$ cat src/rtl/ddr_init_sequencer.sv
// DDR4 power-up sequencer: RESET_n/CKE ramp, MR3..MR0 programming, ZQCL, then init_done.
// All outputs are registered; a single down-counter times every wait state.
module ddr_init_sequencer #(
    parameter int unsigned tCCD         = 4,
    parameter int unsigned WR_DLY       = 10,
    parameter int unsigned RD_DLY       = 13,
    parameter logic        W_PRE        = 1'b1,
    parameter logic        R_PRE        = 1'b1,
    parameter logic [1:0]  BURST_LENGTH = 2'b00,
    parameter logic [1:0]  AL_DLY       = 2'b00,
    parameter int unsigned T_RESET      = 200,
    parameter int unsigned T_CKE        = 500,
    parameter int unsigned T_XPR        = 20,
    parameter int unsigned T_MRD        = 8,
    parameter int unsigned T_MOD        = 24,
    parameter int unsigned T_ZQINIT     = 1024
) (
    input  logic        clock,
    input  logic        reset_n,
    output logic        dram_reset_n,
    output logic        cke,
    output logic        cs_n,
    output logic        act_n,
    output logic        ras_n,
    output logic        cas_n,
    output logic        we_n,
    output logic [1:0]  bg,
    output logic [1:0]  ba,
    output logic [13:0] addr,
    output logic        odt,
    output logic        cmd_valid,
    output logic        init_done
);

    if (tCCD < 4 || tCCD > 8) begin : g_bad_tccd
        $error("tCCD out of range 4..8");
    end
    if (WR_DLY < 9 || WR_DLY > 12) begin : g_bad_wr
        $error("WR_DLY out of range 9..12");
    end
    if (RD_DLY < 9 || RD_DLY > 16) begin : g_bad_rd
        $error("RD_DLY out of range 9..16");
    end
    if (T_RESET < 1 || T_CKE < 1 || T_XPR < 1 || T_MRD < 1 || T_MOD < 1 || T_ZQINIT < 1 ||
        T_RESET > 65536 || T_CKE > 65536 || T_XPR > 65536 || T_MRD > 65536 ||
        T_MOD > 65536 || T_ZQINIT > 65536) begin : g_bad_t
        $error("timing parameters must be in 1..65536");
    end

    typedef enum logic [2:0] {
        RESET_HOLD,
        CKE_WAIT,
        XPR_WAIT,
        MRD_WAIT,
        MOD_WAIT,
        ZQ_WAIT,
        DONE
    } state_t;

    state_t      state_q;
    logic [15:0] cnt_q;
    logic [2:0]  mrs_idx_q;
    logic        dram_reset_n_q, cke_q, cmd_valid_q, init_done_q;
    logic        cs_n_q, act_n_q, ras_n_q, cas_n_q, we_n_q;
    logic [1:0]  bg_q, ba_q;
    logic [13:0] addr_q;
    logic [3:0]  mr_bgba_d;
    logic [13:0] mr_addr_d;

    // Issue order MR3, MR6, MR5, MR4, MR2, MR1, MR0 indexed by mrs_idx_q.
    always_comb begin
        mr_bgba_d = '0;
        mr_addr_d = '0;
        case (mrs_idx_q)
            3'd0: mr_bgba_d = 4'b0011;
            3'd1: begin
                mr_bgba_d         = 4'b0110;
                mr_addr_d[12:10]  = 3'(tCCD - 4);
            end
            3'd2: mr_bgba_d = 4'b0101;
            3'd3: begin
                mr_bgba_d     = 4'b0100;
                mr_addr_d[12] = W_PRE;
                mr_addr_d[11] = R_PRE;
            end
            3'd4: begin
                mr_bgba_d      = 4'b0010;
                mr_addr_d[5:3] = 3'(WR_DLY - 9);
            end
            3'd5: begin
                mr_bgba_d      = 4'b0001;
                mr_addr_d[0]   = 1'b1;
                mr_addr_d[4:3] = AL_DLY;
            end
            3'd6: begin
                mr_bgba_d      = 4'b0000;
                mr_addr_d[1:0] = BURST_LENGTH;
                mr_addr_d[6:4] = 3'(RD_DLY - 9);
            end
            default: ;
        endcase
    end

    // Command issue happens on the edge where the preceding wait expires, so a
    // one-cycle wait yields back-to-back commands with no separate issue cycle.
    always_ff @(posedge clock or negedge reset_n) begin
        if (!reset_n) begin
            state_q        <= RESET_HOLD;
            cnt_q          <= 16'(T_RESET - 1);
            mrs_idx_q      <= '0;
            dram_reset_n_q <= 1'b0;
            cke_q          <= 1'b0;
            cmd_valid_q    <= 1'b0;
            init_done_q    <= 1'b0;
            cs_n_q         <= 1'b1;
            act_n_q        <= 1'b1;
            ras_n_q        <= 1'b1;
            cas_n_q        <= 1'b1;
            we_n_q         <= 1'b1;
            bg_q           <= '0;
            ba_q           <= '0;
            addr_q         <= '0;
        end else begin
            cmd_valid_q <= 1'b0;
            cs_n_q      <= 1'b1;
            act_n_q     <= 1'b1;
            ras_n_q     <= 1'b1;
            cas_n_q     <= 1'b1;
            we_n_q      <= 1'b1;
            bg_q        <= '0;
            ba_q        <= '0;
            addr_q      <= '0;
            if (state_q != DONE && cnt_q != 16'd0) begin
                cnt_q <= cnt_q - 16'd1;
            end else begin
                case (state_q)
                    RESET_HOLD: begin
                        dram_reset_n_q <= 1'b1;
                        state_q        <= CKE_WAIT;
                        cnt_q          <= 16'(T_CKE - 1);
                    end
                    CKE_WAIT: begin
                        cke_q   <= 1'b1;
                        state_q <= XPR_WAIT;
                        cnt_q   <= 16'(T_XPR - 1);
                    end
                    XPR_WAIT, MRD_WAIT: begin
                        cmd_valid_q <= 1'b1;
                        cs_n_q      <= 1'b0;
                        ras_n_q     <= 1'b0;
                        cas_n_q     <= 1'b0;
                        we_n_q      <= 1'b0;
                        {bg_q, ba_q} <= mr_bgba_d;
                        addr_q      <= mr_addr_d;
                        if (mrs_idx_q == 3'd6) begin
                            state_q <= MOD_WAIT;
                            cnt_q   <= 16'(T_MOD - 1);
                        end else begin
                            mrs_idx_q <= mrs_idx_q + 3'd1;
                            state_q   <= MRD_WAIT;
                            cnt_q     <= 16'(T_MRD - 1);
                        end
                    end
                    MOD_WAIT: begin
                        cmd_valid_q <= 1'b1;
                        cs_n_q      <= 1'b0;
                        we_n_q      <= 1'b0;
                        addr_q      <= 14'h0400;
                        state_q     <= ZQ_WAIT;
                        cnt_q       <= 16'(T_ZQINIT - 1);
                    end
                    ZQ_WAIT: begin
                        init_done_q <= 1'b1;
                        state_q     <= DONE;
                    end
                    default: ;
                endcase
            end
        end
    end

    assign dram_reset_n = dram_reset_n_q;
    assign cke          = cke_q;
    assign cs_n         = cs_n_q;
    assign act_n        = act_n_q;
    assign ras_n        = ras_n_q;
    assign cas_n        = cas_n_q;
    assign we_n         = we_n_q;
    assign bg           = bg_q;
    assign ba           = ba_q;
    assign addr         = addr_q;
    assign odt          = 1'b0;
    assign cmd_valid    = cmd_valid_q;
    assign init_done    = init_done_q;

endmodule

$ cat config.mk
export PLATFORM = ihp-sg13g2
export DESIGN_NAME = ddr_init_sequencer
export DESIGN_NICKNAME = d
export VERILOG_FILES = /design/src/rtl/ddr_init_sequencer.sv
export SDC_FILE = /design/constraint.sdc
export NUM_CORES = 1
export LEC_CHECK = 0
export ABC_AREA = 1
export BUFFER_PORTS_ARGS = -buffer_cell sg13g2_buf_4
export CELL_PAD_IN_SITES_DETAIL_PLACEMENT = 0
export CELL_PAD_IN_SITES_GLOBAL_PLACEMENT = 1
export CORE_MARGIN = 22
export CORE_UTILIZATION = 45
export CTS_BUF_LIST = sg13g2_buf_4
export CTS_CLUSTER_SIZE = 6
export DETAILED_ROUTE_END_ITERATION = 12
export PLACE_DENSITY = 0.86
export SLEW_MARGIN = 20
export SYNTH_ARGS = -nofsm -noshare
export SYNTH_HDL_FRONTEND = slang
export SYNTH_SLANG_ARGS = --single-unit
$ cat constraint.sdc
create_clock -name clock -period 2.29 [get_ports clock]
set_clock_uncertainty 0.2 [all_clocks]
set_input_delay 0.229 -clock clock [delete_from_list [all_inputs] [get_ports clock]]
set_output_delay 0.229 -clock clock [all_outputs]
set_load 0.05 [all_outputs]
Word level (Yosys, flattened, before mapping)
Cells that the tools add are included.
{"block": "word_totals", "regBits": 46, "word_cells": 63}
{"block": "op_classes", "addsub": 2, "eq_ne": 12, "mux": 22, "n_bitwise": 2, "reduce_logical": 13}
{"operator": "$pmux 16 s4", "n": 1}
{"operator": "$pmux 13 s2", "n": 1}
{"operator": "$pmux 3 s6", "n": 1}
{"operator": "$mux 16", "n": 1}
{"operator": "$reduce_bool 16->1", "n": 1}
{"operator": "$sub 16x1->16 const B", "n": 1}
{"operator": "$eq 3x3->1 const B", "n": 5}
{"operator": "$pmux 3 s5", "n": 1}
{"operator": "$mux 13", "n": 1}
{"operator": "$eq 3x2->1 const B", "n": 4}
{"operator": "$mux 2", "n": 5}
{"operator": "$reduce_bool 5->1", "n": 2}
{"operator": "$mux 1", "n": 9}
{"operator": "$reduce_and 2->1", "n": 4}
{"operator": "$eq 3x1->1 const B", "n": 2}
{"operator": "$logic_not 3->1", "n": 2}
{"operator": "$mux 5", "n": 1}
{"operator": "$add 3x1->3 const B", "n": 1}
{"operator": "$mux 3", "n": 1}
{"operator": "$ne 3x3->1 const B", "n": 1}
{"operator": "$reduce_and 3->1", "n": 1}
{"operator": "$reduce_or 3->1", "n": 1}
{"operator": "$not 1->1", "n": 2}
{"operator": "$reduce_or 2->1", "n": 1}
{"operator": "$logic_and 1x1->1", "n": 1}

Logic depth before layout (Yosys ltp)
Gate-level depths: netlist (run 1).
{"block": "logic_depth", "depth_word": 4, "mapped_depth": 12, "depth_no_buf": 11}

Worst setup path after synthesis (run 1)
No wires, ideal clock.
{"block": "synth_timing", "path_type": "reg2reg", "from": "register cnt_q[0]", "to": "register mrs_idx_q[0]", "t_arrival_ns": 1.551, "required_ns": 1.965, "slack_ns": 0.415, "path_stages_with_launch": 11, "n_path_buf": 1, "cell_sequence": "dfrbpq_1 > nand3_1 > nor3_2 > nand4_1 > nor3_2 > nand4_1 > nor3_2 > buf_8 > nand2_2 > nor2_1 > a21oi_1"}
{"block": "synth_via", "elab_chain_cells": 4}
{"element": "start: declaration", "line": "61", "text": "logic [15:0] cnt_q;"}
{"element": "start signal: assignment", "line": "109", "text": "cnt_q <= 16'(T_RESET - 1);"}
{"element": "start signal: assignment", "line": "134", "text": "cnt_q <= cnt_q - 16'd1;"}
{"element": "start signal: assignment", "line": "140", "text": "cnt_q <= 16'(T_CKE - 1);"}
{"element": "$reduce_bool 16->1", "line": "133", "text": "if (state_q != DONE && cnt_q != 16'd0) begin"}
{"element": "$logic_and 1x1->1", "line": "133"}
{"element": "$not 1->1 (no source line)"}
{"element": "$reduce_and 3->1 (no source line)"}
{"element": "end signal: assignment", "line": "159", "text": "mrs_idx_q <= mrs_idx_q + 3'd1;"}
{"element": "end: declaration", "line": "62", "text": "logic [2:0] mrs_idx_q;"}
Every way passes these cells.
A chain may end at the register's enable or synchronous reset.

Final worst setup path (run 1)
{"block": "layout_timing", "from": "register cnt_q[0]", "to": "register mrs_idx_q[2]"}
The elaborated chain is that of the path after synthesis.

==> results of run 1 <==
-- layout by cell type (no fill, tap or decap), drive strengths merged --
cell type and n:
nand3 27, tielo 10, a21oi 7, buf 44
nor2b 6, nand2 47, xnor2 5, inv 32
nand2b 8, nor2 17, nor3 10, xor2 1
dfrbpq 36, tiehi 1, or2 1, nor4 1
dlygate4sd3 1, o21ai 6, nand4 6
-- state kept, by name, summed over array words and instances (netlist names) --
| signal | flops |
|---|---|
| dram_reset_n | 1 |
| mrs_idx_q | 3 |
| cke | 1 |
| bg | 1 |
| addr | 5 |
| cmd_valid | 1 |
| cnt_q | 16 |
| ba | 2 |
| cas_n | 1 |
| init_done | 1 |
| state_q | 3 |
| we_n | 1 |
-- kinds of logic (layout without fill, tap and decap cells) --
logic type,Yosys count,after routing
AND/OR/NAND/NOR,123,123
buffers and inverters,47,77
XOR/XNOR,6,6
flip-flops,36,36
AO/OA/AOI/OAI,13,13
other,2,11
-- worst max-delay path by stage --
stage                               endpoint                 start  slack [ps]
global route            cnt_q[9]$_DFFE_PN0P_  cnt_q[0]$_DFFE_PN1P_          -1
global placement        cnt_q[0]$_DFFE_PN1P_  cnt_q[1]$_DFFE_PN1P_         300
floorplan           mrs_idx_q[0]$_DFFE_PN0P_  cnt_q[0]$_DFFE_PN1P_         410
CTS                     cnt_q[0]$_DFFE_PN1P_  cnt_q[0]$_DFFE_PN1P_         190
detailed placement      cnt_q[0]$_DFFE_PN1P_  cnt_q[0]$_DFFE_PN1P_         220
finish              mrs_idx_q[2]$_DFFE_PN0P_  cnt_q[0]$_DFFE_PN1P_         270
-- report_power, final --
part / internal (mW) / switching (mW)
clock network: 0.149 / 0.148
logic: 0.00301 / 0.0265
registers: 0.841 / 0
-- worst max-delay path, stage by stage (launching register included) --
cell and delay (ps):
dfrbpq_1 220, nand3_1 180, nor3_2 170, nand4_1 250, nor3_2 180, nand4_1 180, nor3_2 140, buf_8 110
buf_1 100, nand3_1 80, nand2_1 50, nand2_1 40
-- layer usage --
metal	part of all wire, %	vias up	track usage [%]
Metal5	0	-	0
Metal4	1.5	0	0
Metal3	40	15	6.81
Metal2	58	619	12.2
Metal1	-	801	-
-- area by class of cell --
cell class | instances | area, um2 | share of cell area (%)
clock inverters | 4 | 21.8 | 0.570
multi-input cells | 142 | 1260 | 32.9
repair buffers | 36 | 417 | 10.9
tie cells | 11 | 79.8 | 2.09
clock buffers | 9 | 131 | 3.42
flip-flops and latches | 36 | 1760 | 46.1
inverters | 28 | 152 | 3.99
-- per-stage QoR --
step / instances / total power [mW] / cell area [um2]
after floorplan: 236 / 0.873 / 3410
after global placement: 249 / 0.879 / 3620
after detailed placement: 249 / 0.879 / 3620
after CTS: 263 / 1.18 / 3780
after global routing: 266 / 1.20 / 3820
final: 266 / 1.17 / 3820
-- timing repair --
item                       4_1_cts  5_1_grt
setup buffers                    0        3
hold buffers                     1        0
setup endpoints to repair        0        5
hold endpoints to repair         1        0
==> impl_metrics.json, run 1 <==
{
  "status": "finished clean",
  "antenna_left": 0,
  "muxShareOfSynthArea_pct": 0,
  "drt-wirelength-per-cell_um": 20.2,
  "min_from": "dram_reset_n$_DFFE_PN0P_",
  "htree_levels": 3,
  "synth-xor-area-share_pct": 2.60,
  "grt.overflow.total": 0,
  "clk_latency_ps": 230,
  "drive_above_1_share_pct": 12.8,
  "grt_start_max_net_pins": 9,
  "rrSetupSlack_ps": 270,
  "worstSetupEndpointType": "register",
  "synth_top_area_share_pct": 52.7,
  "grt_pass1_wl_mm": 8.63,
  "cp_max_fo": 8,
  "setup_viol": 0,
  "design.die.area_um2": 17000,
  "netlist_area_um2": 3340,
  "required_ps": 2210,
  "cts_buffers": 9,
  "nWellTaps": 0,
  "holdPathEnd": "dram_reset_n$_DFFE_PN0P_",
  "drt-pass1-iter-count": 4,
  "cts.clk_slew.worst_paths_ps": 40,
  "final_util_pct": 53.5,
  "finalCriticalPeriod_ps": 2020,
  "drtIter0Drc": 63,
  "power.leakage_nw": 225,
  "clock-sinks": 36,
  "io-pin-count": 30,
  "min_path_cells": 1,
  "dp_hpwl_mm": 4.16,
  "ys_types": 22,
  "dpl_worst_slack_ps": 219,
  "synth-simple-area-share_pct": 31.5,
  "wl_metal4_um": 79,
  "hold_violations": 0,
  "power.density_nw_per_um2": 305,
  "path_class": "register to register",
  "yosysMostFrequentCell": "nand2_1",
  "port_buffers": 18,
  "irDropWorstVdd_v": 0.00199,
  "route.detailed.drc": 0,
  "fin_tns_setup_ps": 0,
  "nNetsFinal": 266,
  "r2r-start": "cnt_q[0]$_DFFE_PN1P_",
  "cts_tree": "done",
  "place_congestion": 0.482,
  "first_global_vias": 1429,
  "antenna_found_initial": 0,
  "synthFlopType": "dfrbpq_1",
  "wirelength_metal2_mm": 3.12,
  "synth_common_cells": "nand2_1, dfrbpq_1, inv_1",
  "r2r-end": "mrs_idx_q[2]$_DFFE_PN0P_",
  "ctsResizeCount": 0,
  "cp.arrival_ps": 1930,
  "drv_fanout": 0,
  "wirelength_mm": 5.37,
  "area_growth_pct": 14.3,
  "syn_inst": 227,
  "post-route-period-util_pct": 88.1,
  "fp-row-count": 22,
  "cp-start-kind": "register",
  "route.vias.total": 1435,
  "antenna_cells": 0,
  "ys_ff_latch": 36,
  "max_freq_mhz": 496,
  "synth_compound_area_share_pct": 3.53,
  "cts_buffer_depth": 2,
  "grt_use_total_pct": 4.58,
  "reg2regPathDepth": 11,
  "synth_comb_area_leader": "simple AND/OR/NAND/NOR gates",
  "maxSlewHeadroom_pct": 87.5,
  "core_area_um2": 7150,
  "maxCapViolCount": 0,
  "timing.hold.ws_ps": 85.0,
  "synth_area_per_cell_um2": 14.7,
  "fill_cells": 409,
  "synth_top_area_cell": "dfrbpq_1",
  "ys_warn_count": 1,
  "clockRootBuffer": "buf_4",
  "wl_metal3_mm": 2.17,
  "die_y_um": 130,
  "worst_pin_slew_ps": 314,
  "hp-class": "register to register",
  "slew_viol_final": 0,
  "setup_slack_ps": 272,
  "start_util_pct": 46.8,
  "fp.dieW_um": 130,
  "synthTopCellsByArea": "dfrbpq_1, nand2_1, nand3_1, inv_1, buf_1",
  "synth.yosys.seq_area_share_pct": 52.7,
  "vias_per_cell": 5.39
}
Note: power is estimated with default switching activity, not from simulation.
==> inputs of run 2 (changes only) <==
==> constraint.sdc (replaced) <==
create_clock -name clock -period 2.29 [get_ports clock]
set_clock_uncertainty 0.2 [all_clocks]
set_input_delay 0.458 -clock clock [delete_from_list [all_inputs] [get_ports clock]]
set_output_delay 0.458 -clock clock [all_outputs]
set_load 0.05 [all_outputs]
==> impl_metrics.json, run 2 (synthesis gave the netlist of run 1 again) <==
{
  "drive_above_1_share_pct": 12.6,
  "cp-start-kind": "register",
  "nNetsFinal": 262,
  "final_common_cell": "nand2_1",
  "drt-pass1-iter-count": 4,
  "grt_start_max_net_pins": 9,
  "p_total_mw": 1.16,
  "cts_setup_buffers": 0,
  "max_freq_mhz": 474,
  "clockRootBuffer": "buf_4",
  "rsz0062_at_grt": "no",
  "design.die.area_um2": 17000,
  "grt_use_total_pct": 4.56,
  "required_ps": 2200,
  "hold_buffers": 0,
  "maxCapViolCount": 0,
  "grt.overflow.total": 0,
  "nWellTaps": 0,
  "top_register": "cnt_q",
  "holdPathEnd": "init_done$_DFFE_PN0P_",
  "crit_slowest_cell": "nor3_2",
  "antenna_cells": 0,
  "port_buffers": 18,
  "timing.hold.ws_ps": 85.8,
  "slew_viol_final": 0,
  "worstPathCellList": "nand3_1, nor3_2, nand4_1, nor3_2, nand4_1, nor3_2, nor2b_1, nor2_1, a21oi_1",
  "drt-wirelength-per-cell_um": 20.3,
  "core_area_um2": 7150,
  "fp.dieW_um": 130,
  "most-common-layout-cells": "nand2_1, dfrbpq_1, inv_1",
  "crit_family": "simple AND/OR/NAND/NOR gates",
  "cp_max_fo": 8,
  "maxSlewHeadroom_pct": 87.7,
  "io-pin-count": 30,
  "wl_metal3_mm": 2.10,
  "power.density_nw_per_um2": 308,
  "worst_pin_slew_ps": 309,
  "largest_reg_flops": 16,
  "r2r-start": "cnt_q[0]$_DFFE_PN1P_",
  "clock-sinks": 36,
  "drv_fanout": 0,
  "fill_cells": 412,
  "hold_violations": 0,
  "cts_buffer_depth": 2,
  "design_area_um2": 3770,
  "final_util_pct": 52.7,
  "setup_viol": 0,
  "dp_hpwl_mm": 4.24,
  "rrSetupSlack_ps": 180,
  "min_from": "init_done$_DFFE_PN0P_",
  "wirelength_metal2_mm": 3.12,
  "antenna_left": 0,
  "grt_pass1_wl_mm": 8.56,
  "hp-class": "register to register",
  "route.detailed.drc": 0,
  "start_util_pct": 46.8,
  "slowest_delay_ps": 280,
  "min_path_cells": 1,
  "first_global_vias": 1454,
  "critPathMostFrequentCell": "nor3_2",
  "die_y_um": 130,
  "cp.arrival_ps": 2020,
  "clk_latency_ps": 230,
  "area_growth_pct": 12.7,
  "route.vias.total": 1422,
  "drtIter0Drc": 58,
  "antenna_found_initial": 0,
  "setup_slack_ps": 180,
  "cts_buffers": 9,
  "placed_cell_area_um2": 3620,
  "finalCriticalPeriod_ps": 2110,
  "fin_tns_setup_ps": 0,
  "worstSetupEndpointType": "register",
  "power.leakage_nw": 228,
  "post-route-period-util_pct": 92.2,
  "finalNonFillerCells": 262,
  "irDropWorstVdd_v": 0.00185,
  "place_congestion": 0.481,
  "ctsResizeCount": 0,
  "wl_metal4_um": 85,
  "htree_levels": 3,
  "dpl.cell_count": 249,
  "cts_tree": "done",
  "dpl_worst_slack_ps": 213,
  "vias_per_cell": 5.43,
  "fp-row-count": 22,
  "r2r-end": "cnt_q[0]$_DFFE_PN1P_",
  "path_class": "register to register",
  "wirelength_mm": 5.31,
  "critPathBufInv": 0,
  "cts.clk_slew.worst_paths_ps": 50,
  "reg2regPathDepth": 9,
  "status": "finished clean"
}
-- run 2: cell types whose count changed in the layout (fill, tap and decap cells not counted), sizes merged --
cell	change
buf	-3
dlygate4sd3	-1
-- run 2: routing by layer --
layer / up-vias / share of wire, % / GRT usage (%)
Metal1: 791 / - / -
Metal2: 617 / 59 / 12.4
Metal3: 14 / 40 / 6.60
Metal4: 0 / 1.6 / 0
Metal5: - / 0 / 0
-- run 2: power breakdown --
| group | internal, mW | switching, mW | total (mW) |
|---|---|---|---|
| registers | 0.842 | 0 | 0.842 |
| logic | 0.00210 | 0.0262 | 0.0283 |
| clock network | 0.149 | 0.143 | 0.292 |
-- run 2: area by class of cell --
type | count | area [um2] | area share (%)
Clock buffer | 9 | 131 | 3.47
Clock inverter | 4 | 21.8 | 0.578
Sequential cell | 36 | 1760 | 46.8
Multi-Input combinational cell | 142 | 1260 | 33.4
Tie cell | 11 | 79.8 | 2.12
Inverter | 28 | 152 | 4.04
Timing Repair Buffer | 32 | 363 | 9.63
-- run 2: worst max-delay path by stage --
stage | from | to | cells after the start
2_1_floorplan | cnt_q[0]$_DFFE_PN1P_ | mrs_idx_q[0]$_DFFE_PN0P_ | 10
3_3_place_gp | cnt_q[1]$_DFFE_PN1P_ | cnt_q[0]$_DFFE_PN1P_ | 9
3_5_place_dp | cnt_q[1]$_DFFE_PN1P_ | ba[0]$_DFF_PN0_ | 9
4_1_cts | cnt_q[0]$_DFFE_PN1P_ | ba[0]$_DFF_PN0_ | 9
5_1_grt | cnt_q[0]$_DFFE_PN1P_ | ba[0]$_DFF_PN0_ | 9
6_report | cnt_q[0]$_DFFE_PN1P_ | cnt_q[0]$_DFFE_PN1P_ | 9
==> inputs of run 3 (changes only) <==
CELL_PAD_IN_SITES_DETAIL_PLACEMENT = 1   (was 0)
==> impl_metrics.json, run 3 (synthesis gave the netlist of run 1 again) <==
{
  "status": "finished clean",
  "most-common-layout-cells": "nand2_1, dfrbpq_1, inv_1",
  "placed_cell_area_um2": 3620,
  "fill_cells": 511,
  "hold_buffers": 0,
  "grt_use_total_pct": 5.29,
  "core_area_um2": 7150,
  "hp-class": "register to register",
  "post-route-period-util_pct": 92.9,
  "largest_reg_flops": 16,
  "min_path_cells": 1,
  "irDropWorstVdd_v": 0.00233,
  "wl_metal4_um": 130,
  "cts.clk_slew.worst_paths_ps": 40,
  "required_ps": 2170,
  "cts_tree": "done",
  "worst_pin_slew_ps": 307,
  "route.vias.total": 1508,
  "start_util_pct": 46.8,
  "drive_above_1_share_pct": 13.5,
  "maxCapViolCount": 0,
  "maxSlewHeadroom_pct": 87.8,
  "antenna_cells": 0,
  "holdPathEnd": "dram_reset_n$_DFFE_PN0P_",
  "rrSetupSlack_ps": 160,
  "vias_per_cell": 5.65,
  "area_growth_pct": 14.2,
  "finalCriticalPeriod_ps": 2130,
  "antenna_left": 0,
  "nWellTaps": 0,
  "crit_family": "simple AND/OR/NAND/NOR gates",
  "seqCellArea_um2": 1760,
  "drv_fanout": 0,
  "max_freq_mhz": 470,
  "dpl.cell_count": 249,
  "r2r-end": "state_q[2]$_DFFE_PN0P_",
  "slew_viol_final": 0,
  "hold_violations": 0,
  "crit_slowest_cell": "nor3_2",
  "wirelength_metal2_mm": 3.84,
  "cts_buffers": 9,
  "fp-row-count": 22,
  "design_area_um2": 3820,
  "power.leakage_nw": 197,
  "wl_metal3_mm": 2.37,
  "wirelength_mm": 6.34,
  "dp_hpwl_mm": 4.91,
  "io-pin-count": 30,
  "clockRootBuffer": "buf_4",
  "drt-wirelength-per-cell_um": 23.7,
  "final_common_cell": "nand2_1",
  "port_buffers": 18,
  "min_from": "dram_reset_n$_DFFE_PN0P_",
  "worstPathCellList": "nand3_1, nor3_2, nand4_1, nor3_2, nand4_1, nor3_2, nand2_2, o21ai_1",
  "cp.arrival_ps": 2010,
  "route.detailed.drc": 0,
  "cp-startpoint": "cnt_q[0]$_DFFE_PN1P_",
  "reg2regPathDepth": 8,
  "grt_start_max_net_pins": 9,
  "setup_viol": 0,
  "top_register": "cnt_q",
  "slowest_delay_ps": 280,
  "critPathMostFrequentCell": "nor3_2",
  "cp_max_fo": 8,
  "worstSetupEndpointType": "register",
  "final_util_pct": 53.4,
  "cts_buffer_depth": 2,
  "place_congestion": 0.481,
  "clock-sinks": 36,
  "die_y_um": 130,
  "nNetsFinal": 267,
  "drtIter0Drc": 64,
  "antenna_found_initial": 0,
  "fp.dieW_um": 130,
  "finalNonFillerCells": 267,
  "design.die.area_um2": 17000,
  "path_class": "register to register",
  "grt_pass1_wl_mm": 9.93,
  "htree_levels": 3,
  "cp-start-kind": "register",
  "first_global_vias": 1553,
  "multi_input_area_um2": 1270,
  "drt-pass1-iter-count": 4,
  "clk_latency_ps": 230,
  "grt.overflow.total": 0,
  "r2r-start": "cnt_q[0]$_DFFE_PN1P_",
  "power.density_nw_per_um2": 306,
  "critPathBufInv": 0
}
-- run 3: cell types whose count changed in the layout (fill, tap and decap cells not counted), sizes merged --
cell,previous run,this run
buf,41,46
-- run 3: cell type report --
type / count / area share [%]
Multi-Input combinational cell: 142 / 33.2
Sequential cell: 36 / 46.2
Timing Repair Buffer: 37 / 10.5
Clock inverter: 4 / 0.570
Inverter: 28 / 3.99
Tie cell: 11 / 2.09
Clock buffer: 9 / 3.42
-- run 3: what timing repair did --
item,4_1_cts,5_1_grt
setup buffers,0,5
setup endpoints to repair,0,23
gates resized for setup,0,3
-- run 3: how the worst max path moves through the flow --
stage / endpoint / slack, ps / cells after the start
3_3_place_gp: cnt_q[0]$_DFFE_PN1P_ / 310 / 9
6_report: state_q[2]$_DFFE_PN0P_ / 160 / 8
2_1_floorplan: mrs_idx_q[0]$_DFFE_PN0P_ / 410 / 10
3_5_place_dp: cnt_q[0]$_DFFE_PN1P_ / 130 / 9
5_1_grt: state_q[2]$_DFFE_PN0P_ / -30 / 8
4_1_cts: cnt_q[0]$_DFFE_PN1P_ / 100 / 9
-- run 3: report_power, final --
group / internal, mW / switching [mW] / total (mW)
logic: 0.00210 / 0.0264 / 0.0285
registers: 0.841 / 0 / 0.841
clock network: 0.149 / 0.149 / 0.298
total: 0.993 / 0.175 / 1.17
-- run 3: per-stage QoR --
stage / setup TNS (ps) / worst slack [ps] / hold slack [ps] / power [mW]
after global placement: 0 / 313 / 77.7 / 0.879
after floorplan: 0 / 415 / 63.4 / 0.873
final: 0 / 162 / 89.1 / 1.17
after CTS: 0 / 101 / 94.6 / 1.17
after detailed placement: 0 / 133 / 80.3 / 0.879
after global routing: -64.4 / -25.2 / 107 / 1.21
-- run 3: per-layer routing --
metal / part of all wire (%) / vias up / global-route usage (%)
Metal1: - / 805 / -
Metal2: 61 / 689 / 14.7
Metal3: 37 / 14 / 7.24
Metal4: 2.1 / 0 / 0.217
Metal5: 0 / - / 0
